--- src/rtl/output_buffer_read_ctrl.sv ---
// Read-mode output buffer sequencer.
// For each ADC column of one PIM read result: present the column address,
// pulse the buffer write enable (LATCH), then hold the read enable (READ)
// and capture enc_i[3:0]. Eight nibbles are packed per 32-bit word, first
// column in bits [3:0]. Each word goes out over a valid/ready handshake.
//
// Output handshake: out_data_o / out_last_o are valid while out_valid_o is
// high and stay stable until the cycle in which out_ready_i is also high;
// the word is transferred on that rising clk_i edge.
module output_buffer_read_ctrl #(
    parameter int COL_STEP     = 4,
    parameter int NIB_PER_WORD = 8
) (
    input  logic        clk_i,
    input  logic        rst_ni,
    input  logic        start_i,
    input  logic [8:0]  col_addr_i,
    input  logic [7:0]  num_cols_i,
    input  logic        pim_valid_i,
    input  logic [31:0] enc_i,
    output logic        buf_w_en_o,
    output logic        buf_r_en_o,
    output logic [8:0]  col_addr9_o,
    output logic [31:0] out_data_o,
    output logic        out_valid_o,
    output logic        out_last_o,
    input  logic        out_ready_i,
    output logic        busy_o,
    output logic        done_o
);

    typedef enum logic [2:0] {
        S_IDLE     = 3'd0,
        S_WAIT_PIM = 3'd1,
        S_LATCH    = 3'd2,
        S_READ     = 3'd3,
        S_PUSH     = 3'd4,
        S_DONE     = 3'd5
    } state_t;

    state_t      state_q, state_d;
    logic [8:0]  col_q;    // address of the next column to read
    logic [8:0]  addr_q;   // address driven during the current/last column
    logic [7:0]  rem_q;    // columns still to be read
    logic [3:0]  idx_q;    // nibble slot within the pack word
    logic [31:0] pack_q;

    logic last_nib;
    logic last_col;

    assign last_nib = (idx_q == 4'(NIB_PER_WORD - 1));
    assign last_col = (rem_q == 8'd1);

    // State register
    always_ff @(posedge clk_i or negedge rst_ni) begin
        if (!rst_ni) state_q <= S_IDLE;
        else         state_q <= state_d;
    end

    // Next-state logic
    always_comb begin
        state_d = state_q;
        case (state_q)
            S_IDLE: begin
                if (start_i) state_d = (num_cols_i == 8'd0) ? S_DONE : S_WAIT_PIM;
            end
            S_WAIT_PIM: begin
                if (pim_valid_i) state_d = S_LATCH;
            end
            S_LATCH: state_d = S_READ;
            S_READ: begin
                state_d = (last_nib || last_col) ? S_PUSH : S_LATCH;
            end
            S_PUSH: begin
                if (out_ready_i) state_d = (rem_q == 8'd0) ? S_DONE : S_LATCH;
            end
            S_DONE:  state_d = S_IDLE;
            default: state_d = S_IDLE;
        endcase
    end

    // Column walk, remaining count and nibble packing
    always_ff @(posedge clk_i or negedge rst_ni) begin
        if (!rst_ni) begin
            col_q  <= '0;
            addr_q <= '0;
            rem_q  <= '0;
            idx_q  <= '0;
            pack_q <= '0;
        end else begin
            case (state_q)
                S_IDLE: begin
                    if (start_i) begin
                        col_q  <= col_addr_i;
                        rem_q  <= num_cols_i;
                        idx_q  <= '0;
                        pack_q <= '0;
                    end
                end
                S_LATCH: addr_q <= col_q;
                S_READ: begin
                    pack_q[{idx_q[2:0], 2'b00} +: 4] <= enc_i[3:0];
                    idx_q <= idx_q + 4'd1;
                    rem_q <= rem_q - 8'd1;
                    col_q <= col_q + 9'(COL_STEP);
                end
                S_PUSH: begin
                    if (out_ready_i) begin
                        pack_q <= '0;
                        idx_q  <= '0;
                    end
                end
                default: ;
            endcase
        end
    end

    // Outputs decoded from state; the address tracks col_q live in LATCH
    // and is held from the last LATCH everywhere else.
    always_comb begin
        buf_w_en_o  = (state_q == S_LATCH);
        buf_r_en_o  = (state_q == S_READ);
        col_addr9_o = (state_q == S_LATCH) ? col_q : addr_q;
        out_valid_o = (state_q == S_PUSH);
        out_last_o  = (state_q == S_PUSH) && (rem_q == 8'd0);
        out_data_o  = pack_q;
        busy_o      = (state_q != S_IDLE);
        done_o      = (state_q == S_DONE);
    end

endmodule

--- config.mk ---
export PLATFORM = asap7
export DESIGN_NAME = output_buffer_read_ctrl
export DESIGN_NICKNAME = d
export VERILOG_FILES = /design/src/rtl/output_buffer_read_ctrl.sv
export SDC_FILE = /design/constraint.sdc
export NUM_CORES = 1
export LEC_CHECK = 0
export ABC_CLOCK_PERIOD_IN_PS = 250
export BUFFER_PORTS_ARGS = -buffer_cell BUFx2_ASAP7_75t_R
export CAP_MARGIN = 20
export CORE_UTILIZATION = 48
export CORNER = TC
export DETAILED_ROUTE_END_ITERATION = 8
export PLACE_DENSITY = 0.81
export REMOVE_ABC_BUFFERS = 1
export SYNTH_ARGS = -nofsm -noshare
export SYNTH_HDL_FRONTEND = slang
export SYNTH_SLANG_ARGS = --single-unit
--- constraint.sdc ---
# times in ps, capacitances in fF
create_clock -name clk_i -period 250 [get_ports clk_i]
set_input_delay 25 -clock clk_i [delete_from_list [all_inputs] [get_ports clk_i]]
set_output_delay 25 -clock clk_i [all_outputs]
set_load 2 [all_outputs]
==> impl_metrics.env, run 1 <==
export IMPL_r2r_start="state_q[2]$_DFFE_PN0P_"
export IMPL_die_h_um=11.8
export IMPL_tritoncts="done"
export IMPL_tns_ps=-2929
export IMPL_die_area_um2=139
export IMPL_avgSynthCellArea_um2=0.148
export IMPL_place_hpwl_um=732
export IMPL_r2r_slack_ps=-56
export IMPL_cts_htree_levels=3
export IMPL_grt_pass1_vias=3716
export IMPL_holdWs_ps=5.39
export IMPL_finalHoldViolCount=0
export IMPL_grt_ovfl_total=0
export IMPL_critical_path_class="reg -> reg"
export IMPL_clockRootBuffer="BUFx2"
export IMPL_antenna_cells=0
export IMPL_drive_gt1_share_pct=45.5
export IMPL_seq_area_frac_synth_pct=53.7
export IMPL_ff2ff_path_depth=10
export IMPL_violations="negative setup slack"
export IMPL_finalNetCount=607
export IMPL_drc_errors=0
export IMPL_rows=35
export IMPL_fin_skew_ps=7.65
export IMPL_dp_cells=532
export IMPL_reg2reg_to="col_q[8]$_DFFE_PN0P_"
export IMPL_ir_drop_mv=9.77
export IMPL_grt_max_degree=49
export IMPL_async_reset_ff_share_pct=100
export IMPL_synth_seq_cells=65
export IMPL_critical_path_required_ps=295
export IMPL_chipWidth_um=11.8
export IMPL_synthCells=310
export IMPL_clockBufferDepth=2
export IMPL_period_needed_ps=306
export IMPL_holdPathStages=4
export IMPL_cp_end_kind="register"
export IMPL_wl_um=1180
export IMPL_setup_viol=71
export IMPL_worstPathMaxFanout=5
export IMPL_min_to="col_q[3]$_DFFE_PN0P_"
export IMPL_cts_num_sinks=65
export IMPL_ios=101
export IMPL_cts_made_buffers=9
export IMPL_leakage_nw=54.7
export IMPL_initial_core_util_pct=50.0
export IMPL_yosysTopAreaCell="DFFASRHQNx1"
export IMPL_core_area_um2=91.9
export IMPL_vias=4144
export IMPL_synth_cell_types=28
export IMPL_fin_crit_sh_pct=122
export IMPL_relSlewSlack_pct=70.3
export IMPL_final_cell_mix="105 x BUFx2, 65 x DFFASRHQNx1, 65 x TIEHIx1, 62 x BUFx3, 57 x INVx1"
export IMPL_avgViaCountPerCell=6.60
export IMPL_io_buffers=72
export IMPL_clk_pin_slew_ps=40
export IMPL_synth_top_area_share_pct=53.7
export IMPL_areaGrowthSynthToFinish_pct=48.5
export IMPL_cap_violations=0
export IMPL_tightestPinTransition_ps=95.1
export IMPL_gp_congestion=0.525
export IMPL_start_kind="register"
export IMPL_slew_violations=0
export IMPL_insertion_delay_ps=66
export IMPL_wire_per_inst_um=1.88
export IMPL_ant_nets=0
export IMPL_syn_area_um2=45.9
export IMPL_grt_pass1_wl_um=1750
export IMPL_hp_start="col_addr_i[3]"
export IMPL_rsz0062_at_grt="yes"
export IMPL_finish_utilization_pct=74.2
export IMPL_drt_first_pass_iters=4
export IMPL_powerDensity_nw_per_um2=25300
export IMPL_hold_class="in -> reg"
export IMPL_finalWorstSetupSlack_ps=-55.8
export IMPL_final_common_cell="BUFx2"
export IMPL_cp_arrival_ps=350
export IMPL_grt_usage_pct=9.82
export IMPL_fill_cells=415
export IMPL_fmax_ghz=3.27
export IMPL_ys_flop_type="DFFASRHQNx1"
export IMPL_finalNonFillerCells=628
export IMPL_yosys_warnings=1
export IMPL_netlist_top_cells_area="DFFASRHQNx1 54%, AO32x1 10%, INVx1 5.8%"
export IMPL_status="complete, but fails checks"
export IMPL_drt_iter0_drc=193
how the worst max path moves through the flow:
| stage | startpoint | end | slack [ps] | cells past startpoint |
|---|---|---|---|---|
| 6_report | state_q[2]$_DFFE_PN0P_ | col_q[8]$_DFFE_PN0P_ | -56 | 10 |
| 5_1_grt | state_q[0]$_DFFE_PN0P_ | col_addr9_o[2] | -62 | 7 |
| 4_1_cts | state_q[2]$_DFFE_PN0P_ | col_addr9_o[2] | -64 | 7 |
| 3_5_place_dp | state_q[2]$_DFFE_PN0P_ | out_data_o[30]$_DFFE_PN0P_ | -14 | 6 |
| 3_3_place_gp | state_q[2]$_DFFE_PN0P_ | out_data_o[29]$_DFFE_PN0P_ | -11 | 6 |
| 2_1_floorplan | state_q[2]$_DFFE_PN0P_ | state_q[2]$_DFFE_PN0P_ | -181 | 5 |
power by group:
part | internal (mW) | switching [mW] | total (mW)
sequential | 0.408 | 0.0696 | 0.477
combinational | 0.580 | 0.499 | 1.08
clock | 0.0521 | 0.121 | 0.173
total | 1.04 | 0.689 | 1.73
metal layers:
layer / global-route usage (%) / vias to the layer above / routed length, um
M1: - / 1515 / -
M2: 21.1 / 2233 / 363
M3: 20.6 / 337 / 626
M4: 2.51 / 59 / 138
M5: 3.84 / 0 / 51
M6: 0 / 0 / 0
M7: 0 / - / 0
per-stage QoR:
| step | instance area, um^2 | total power, mW | setup WS (ps) |
|---|---|---|---|
| 3_5_place_dp | 57.8 | 1.28 | -14.0 |
| 6_report | 68.2 | 1.73 | -55.8 |
| 5_1_grt | 68.2 | 1.78 | -61.7 |
| 2_1_floorplan | 47.5 | 1.02 | -181 |
| 4_1_cts | 64.0 | 1.56 | -63.6 |
| 3_3_place_gp | 57.8 | 1.26 | -11.5 |
flip-flops by register name, indices dropped and copies added, names as in the netlist:
name	count
idx_q	4
out_data_o	32
addr_q	9
col_q	9
state_q	3
rem_q	8
critical path, stage by stage (launching register included):
cell,delay [ps]
DFFASRHQNx1,67
BUFx3,26
BUFx3,19
BUFx6f,17
AND3x4,26
BUFx6f,17
BUFx6f,17
NAND2x2,19
BUFx6f,25
OA211x2,27
AO221x1,22
logic make-up after synthesis:
family | after synthesis | synth area share [%]
buf+inv | 77 | 8.70
simple gates | 61 | 12.1
compound gates | 105 | 25.1
other cells | 1 | 0.0952
xor+xnor | 1 | 0.349
flops | 65 | 53.7
synthesized netlist by cell type, types with 2 or more instances:
cell         instances
BUFx2               13
BUFx6f               2
AOI21x1              9
INVx1               61
AND3x1              14
NAND2x1             12
AO221x1              4
OAI21x1              5
DFFASRHQNx1         65
AO21x1              26
OR3x1                4
OR4x1                2
NOR2x1               5
AND4x1               3
OA21x2              14
AND2x2              16
OA211x2              4
AO32x1              40
OR2x2                2
final cells by class:
class                           count  area, um^2  share of cell area [%]
Timing Repair Buffer              182        16.2                    23.8
Multi-Input combinational cell    168        18.3                    26.8
Tie cell                           65        2.84                    4.17
Clock buffer                       10       0.729                    1.07
Sequential cell                    65        24.6                    36.1
Clock inverter                      6       0.525                   0.770
Inverter                           62        2.92                    4.28
Tap cell                           70        2.04                    2.99
timing repair:
| action | CTS | global route |
|---|---|---|
| setup buffers | 12 | 29 |
| endpoints found under the hold margin | 66 | 7 |
| resized for setup | 47 | 30 |
| pin swaps | 46 | 17 |
| endpoints found under the setup margin | 66 | 71 |
| gates cloned | 3 | 0 |
| hold buffers | 31 | 6 |
Note: power is estimated with default switching activity, not from simulation.
==> inputs of run 2 (changes only) <==
--- a/config.mk
+++ b/config.mk
@@ -5,13 +5,13 @@
 export SDC_FILE = /design/constraint.sdc
 export NUM_CORES = 1
 export LEC_CHECK = 0
-export ABC_CLOCK_PERIOD_IN_PS = 250
+export ABC_CLOCK_PERIOD_IN_PS = 360
 export BUFFER_PORTS_ARGS = -buffer_cell BUFx2_ASAP7_75t_R
 export CAP_MARGIN = 20
-export CORE_UTILIZATION = 48
+export CORE_UTILIZATION = 57
 export CORNER = TC
 export DETAILED_ROUTE_END_ITERATION = 8
-export PLACE_DENSITY = 0.81
+export PLACE_DENSITY = 0.89
 export REMOVE_ABC_BUFFERS = 1
 export SYNTH_ARGS = -nofsm -noshare
 export SYNTH_HDL_FRONTEND = slang
==> constraint.sdc (replaced) <==
# times in ps, capacitances in fF
create_clock -name clk_i -period 360 [get_ports clk_i]
set_input_delay 36 -clock clk_i [delete_from_list [all_inputs] [get_ports clk_i]]
set_output_delay 36 -clock clk_i [all_outputs]
set_load 2 [all_outputs]
==> impl_metrics.env, run 2 (synthesized netlist as in run 1, its figures left out) <==
export IMPL_final_common_cell="BUFx2"
export IMPL_worstPathMaxFanout=38
export IMPL_ant_nets=0
export IMPL_grt_max_degree=40
export IMPL_drt_first_pass_iters=4
export IMPL_fill_cells=383
export IMPL_grt_pass1_wl_um=1500
export IMPL_ff2ff_path_depth=7
export IMPL_reg2reg_to="idx_q[1]$_DFFE_PN0P_"
export IMPL_fin_skew_ps=5.84
export IMPL_initial_core_util_pct=59.7
export IMPL_fmax_ghz=2.85
export IMPL_relSlewSlack_pct=46.9
export IMPL_tns_ps=0
export IMPL_setup_viol=0
export IMPL_clk_pin_slew_ps=33
export IMPL_fin_crit_sh_pct=97.5
export IMPL_vias=3641
export IMPL_final_cell_mix="98 x BUFx2, 65 x DFFASRHQNx1, 65 x TIEHIx1, 61 x INVx1, 40 x AO32x1"
export IMPL_grt_pass1_vias=3315
export IMPL_r2r_start="state_q[2]$_DFFE_PN0P_"
export IMPL_cts_made_buffers=9
export IMPL_core_area_um2=77.0
export IMPL_cap_violations=0
export IMPL_critical_path_class="reg -> out"
export IMPL_finalNetCount=520
export IMPL_cp_arrival_ps=315
export IMPL_rows=32
export IMPL_critical_path_required_ps=324
export IMPL_io_buffers=72
export IMPL_drc_errors=0
export IMPL_largest_register_ffs=32
export IMPL_drt_iter0_drc=156
export IMPL_place_hpwl_um=666
export IMPL_antenna_cells=0
export IMPL_cts_num_sinks=65
export IMPL_wl_um=924
export IMPL_die_area_um2=120
export IMPL_tritoncts="done"
export IMPL_drive_gt1_share_pct=32.3
export IMPL_seq_area_um2=24.6
export IMPL_status="finished, final reports clean"
export IMPL_period_needed_ps=351
export IMPL_total_power_mw=0.979
export IMPL_cp_end_kind="primary output"
export IMPL_leakage_nw=38.7
export IMPL_ir_drop_mv=5.72
export IMPL_crit_buf_inv=4
export IMPL_clockRootBuffer="BUFx2"
export IMPL_finalHoldViolCount=0
export IMPL_die_h_um=11.0
export IMPL_grt_usage_pct=9.45
export IMPL_r2r_slack_ps=53
export IMPL_wire_per_inst_um=1.73
export IMPL_slew_violations=0
export IMPL_areaGrowthSynthToFinish_pct=26.7
export IMPL_worstPathCellList="INVx4 > OR3x1 > INVx1 > BUFx4f > BUFx2"
export IMPL_avgViaCountPerCell=6.81
export IMPL_tightestPinTransition_ps=170
export IMPL_grt_ovfl_total=0
export IMPL_slowest_delay_ps=80
export IMPL_insertion_delay_ps=63
export IMPL_clockBufferDepth=2
export IMPL_chipWidth_um=11.0
export IMPL_multi_input_area_um2=17.3
export IMPL_ios=101
export IMPL_gp_congestion=0.550
export IMPL_slowest_stage="DFFASRHQNx1"
export IMPL_cts_htree_levels=3
export IMPL_hold_class="in -> async"
export IMPL_powerDensity_nw_per_um2=16800
export IMPL_cp_top_family="buffers and inverters"
export IMPL_start_kind="register"
## run 2: changes by cell type in the layout (fill, tap and decap cells not counted), moves of 2 or more
cell     change
INVx3        -3
INVx1        +4
BUFx3       -56
AND2x2       +5
NAND2x2      -7
BUFx10       +2
BUFx2        -7
INVx4        -2
BUFx6f      -21
NAND2x1      +7
AND2x4       -5
BUFx12f      -2
## run 2: cell type report
class	instances	area share [%]
Multi-Input combinational cell	167	29.8
Tie cell	65	4.88
Sequential cell	65	42.3
Clock inverter	3	0.426
Inverter	62	4.73
Timing Repair Buffer	96	12.4
Tap cell	64	3.21
Clock buffer	13	2.25
## run 2: what timing repair did
action / CTS / global route
gates resized for setup: 1 / 3
hold buffers: 8 / 8
setup buffers: 4 / 0
endpoints found under the hold margin: 8 / 12
setup endpoints to repair: 5 / 5
## run 2: through the flow
stage,instance area (um^2),setup slack (ps),hold WS [ps],std cells,util (%)
after floorplan,47.5,-70.8,14.8,359,-
after global placement,55.0,49.5,55.0,499,71.5
after detailed placement,55.0,41.3,55.2,499,71.5
after CTS,57.5,5.22,1.10,527,74.7
after global routing,58.2,-0.0799,0.493,535,75.6
final,58.2,9.10,0.190,535,75.6
## run 2: per-layer routing
layer  share of wire, %  GRT usage, %  wire (um)
M2                   31          20.5        290
M3                   50          18.8        458
M4                   13          3.44        121
M5                  5.7          3.91         53
M6                    0             0          0
M7                    0             0          0
## run 2: worst reg2reg max path: stages (launching register included)
cell and delay (ps):
DFFASRHQNx1 80, INVx4 18, OR3x1 47, INVx1 23, BUFx4f 37, AND2x2 49
OA21x2 21, AO21x1 15
## run 2: how the worst max path moves through the flow
| stage | slack, ps | endpoint | depth (start not counted) | from |
|---|---|---|---|---|
| finish | 9 | buf_r_en_o | 5 | state_q[2]$_DFFE_PN0P_ |
| global route | -0.08 | buf_r_en_o | 5 | state_q[2]$_DFFE_PN0P_ |
| CTS | 5 | buf_r_en_o | 5 | state_q[2]$_DFFE_PN0P_ |
| detailed placement | 41 | idx_q[1]$_DFFE_PN0P_ | 7 | state_q[2]$_DFFE_PN0P_ |
| global placement | 50 | col_q[4]$_DFFE_PN0P_ | 7 | state_q[2]$_DFFE_PN0P_ |
| floorplan | -71 | state_q[2]$_DFFE_PN0P_ | 5 | state_q[2]$_DFFE_PN0P_ |
## run 2: where the power goes
group / switching (mW) / leakage [nW] / internal, mW
registers: 0.0547 / 10.3 / 0.283
clock network: 0.0775 / 1.82 / 0.0640
logic: 0.272 / 26.6 / 0.227
==> inputs of run 3 (changes only) <==
--- a/config.mk
+++ b/config.mk
@@ -11,7 +11,7 @@
 export CORE_UTILIZATION = 57
 export CORNER = TC
 export DETAILED_ROUTE_END_ITERATION = 8
-export PLACE_DENSITY = 0.89
+export PLACE_DENSITY = 0.94
 export REMOVE_ABC_BUFFERS = 1
 export SYNTH_ARGS = -nofsm -noshare
 export SYNTH_HDL_FRONTEND = slang
==> impl_metrics.env, run 3 (synthesized netlist as in run 1, its figures left out) <==
export IMPL_finalNonFillerCells=529
export IMPL_violations="negative hold slack"
export IMPL_drive_gt1_share_pct=31.8
export IMPL_status="complete, but fails checks"
export IMPL_chipWidth_um=11.0
export IMPL_grt_pass1_vias=3400
export IMPL_die_h_um=11.0
export IMPL_insertion_delay_ps=61
export IMPL_tns_ps=0
export IMPL_reg2reg_to="rem_q[1]$_DFFE_PN0P_"
export IMPL_ios=101
export IMPL_fmax_ghz=2.93
export IMPL_grt_pass1_wl_um=1560
export IMPL_avgViaCountPerCell=6.86
export IMPL_slowest_delay_ps=71
export IMPL_period_needed_ps=341
export IMPL_worstPathMaxFanout=48
export IMPL_antenna_cells=0
export IMPL_start_kind="register"
export IMPL_vias=3630
export IMPL_rows=32
export IMPL_ir_drop_mv=5.40
export IMPL_tightestPinTransition_ps=189
export IMPL_cap_violations=0
export IMPL_dp_cells=500
export IMPL_powerDensity_nw_per_um2=17000
export IMPL_setup_viol=0
export IMPL_r2r_slack_ps=51
export IMPL_finalWorstSetupSlack_ps=18.5
export IMPL_gp_congestion=0.552
export IMPL_drc_errors=0
export IMPL_r2r_start="state_q[2]$_DFFE_PN0P_"
export IMPL_grt_usage_pct=9.69
export IMPL_finalNetCount=515
export IMPL_leakage_nw=39.0
export IMPL_slowest_stage="DFFASRHQNx1"
export IMPL_cts_num_sinks=65
export IMPL_cp_end_kind="primary output"
export IMPL_cp_top_family="buffers and inverters"
export IMPL_rsz0062_at_grt="no"
export IMPL_hold_class="in -> async"
export IMPL_slew_violations=0
export IMPL_grt_max_degree=49
export IMPL_final_common_cell="BUFx2"
export IMPL_worstPathCellList="BUFx3 > INVx4 > OR3x2 > INVx2 > BUFx10 > BUFx2"
export IMPL_clk_pin_slew_ps=32
export IMPL_core_area_um2=77.0
export IMPL_ff2ff_path_depth=7
export IMPL_initial_core_util_pct=59.7
export IMPL_critical_path_required_ps=324
export IMPL_fin_crit_sh_pct=94.9
export IMPL_holdWs_ps=-5.03
export IMPL_areaGrowthSynthToFinish_pct=26.3
export IMPL_final_cell_mix="90 x BUFx2, 65 x DFFASRHQNx1, 65 x TIEHIx1, 60 x INVx1, 40 x AO32x1"
export IMPL_grt_ovfl_total=0
export IMPL_place_hpwl_um=713
export IMPL_wire_per_inst_um=1.79
export IMPL_wl_um=948
export IMPL_finalHoldViolCount=4
export IMPL_cts_htree_levels=3
export IMPL_io_buffers=72
export IMPL_clockRootBuffer="BUFx2"
export IMPL_largest_register_ffs=32
export IMPL_clockBufferDepth=2
export IMPL_drt_iter0_drc=102
export IMPL_finish_utilization_pct=75.3
export IMPL_ant_nets=0
export IMPL_pre_cts_ws_ps=46.3
export IMPL_die_area_um2=120
export IMPL_cp_arrival_ps=305
export IMPL_critical_path_class="reg -> out"
export IMPL_relSlewSlack_pct=40.9
export IMPL_cts_made_buffers=9
export IMPL_tritoncts="done"
export IMPL_fill_cells=343
export IMPL_crit_buf_inv=5
export IMPL_drt_first_pass_iters=4
export IMPL_fin_skew_ps=5.15
run 3: final cells by class:
class,instances,area [um^2],share of cell area [%]
clock inverters,1,0.0729,0.126
clock buffers,14,1.56,2.69
tie cells,65,2.84,4.90
well taps,64,1.87,3.22
inverters,62,2.77,4.78
multi-input cells,167,17.3,29.8
repair buffers,91,6.95,12.0
flip-flops and latches,65,24.6,42.5
run 3: worst register-to-register path, stage delays in order (launching register included):
cell         delay [ps]
DFFASRHQNx1          73
BUFx3                30
BUFx3                21
AND3x1               25
NAND2x1              43
NAND2x1              39
OA211x2              49
OA22x2               26
run 3: per-stage QoR:
step | power, mW | area [um^2]
6_report | 0.987 | 58.0
5_1_grt | 1.02 | 58.0
4_1_cts | 0.981 | 57.8
3_5_place_dp | 0.831 | 55.2
3_3_place_gp | 0.819 | 55.2
2_1_floorplan | 0.706 | 47.5
run 3: repair_timing:
item                                   CTS  global route
endpoints found under the hold margin    8             1
gates resized for setup                  0             4
setup buffers                            5             0
setup endpoints to repair                5             5
hold buffers                             8             1
run 3: how the worst max path moves through the flow:
| stage | from | cells after the start | end | slack (ps) |
|---|---|---|---|---|
| floorplan | state_q[2]$_DFFE_PN0P_ | 5 | state_q[2]$_DFFE_PN0P_ | -71 |
| global placement | state_q[2]$_DFFE_PN0P_ | 7 | col_q[4]$_DFFE_PN0P_ | 48 |
| detailed placement | state_q[2]$_DFFE_PN0P_ | 7 | idx_q[1]$_DFFE_PN0P_ | 46 |
| CTS | state_q[2]$_DFFE_PN0P_ | 6 | buf_r_en_o | 4 |
| global route | state_q[2]$_DFFE_PN0P_ | 6 | buf_r_en_o | 5 |
| finish | state_q[2]$_DFFE_PN0P_ | 6 | buf_r_en_o | 19 |
run 3: layer usage:
| metal | wire length (um) | global-route usage, % | part of all wire (%) |
|---|---|---|---|
| M2 | 294 | 20.6 | 31 |
| M7 | 0 | 0 | 0 |
| M3 | 484 | 20.1 | 51 |
| M6 | 0 | 0 | 0 |
| M5 | 52 | 4.49 | 5.5 |
| M4 | 117 | 2.31 | 12 |
run 3: power by group:
group          internal [mW]  total [mW]  switching (mW)  leakage, nW
Sequential             0.284       0.338          0.0541         10.3
Combinational          0.230       0.503           0.273         26.7
Clock                 0.0746       0.146          0.0718         1.95
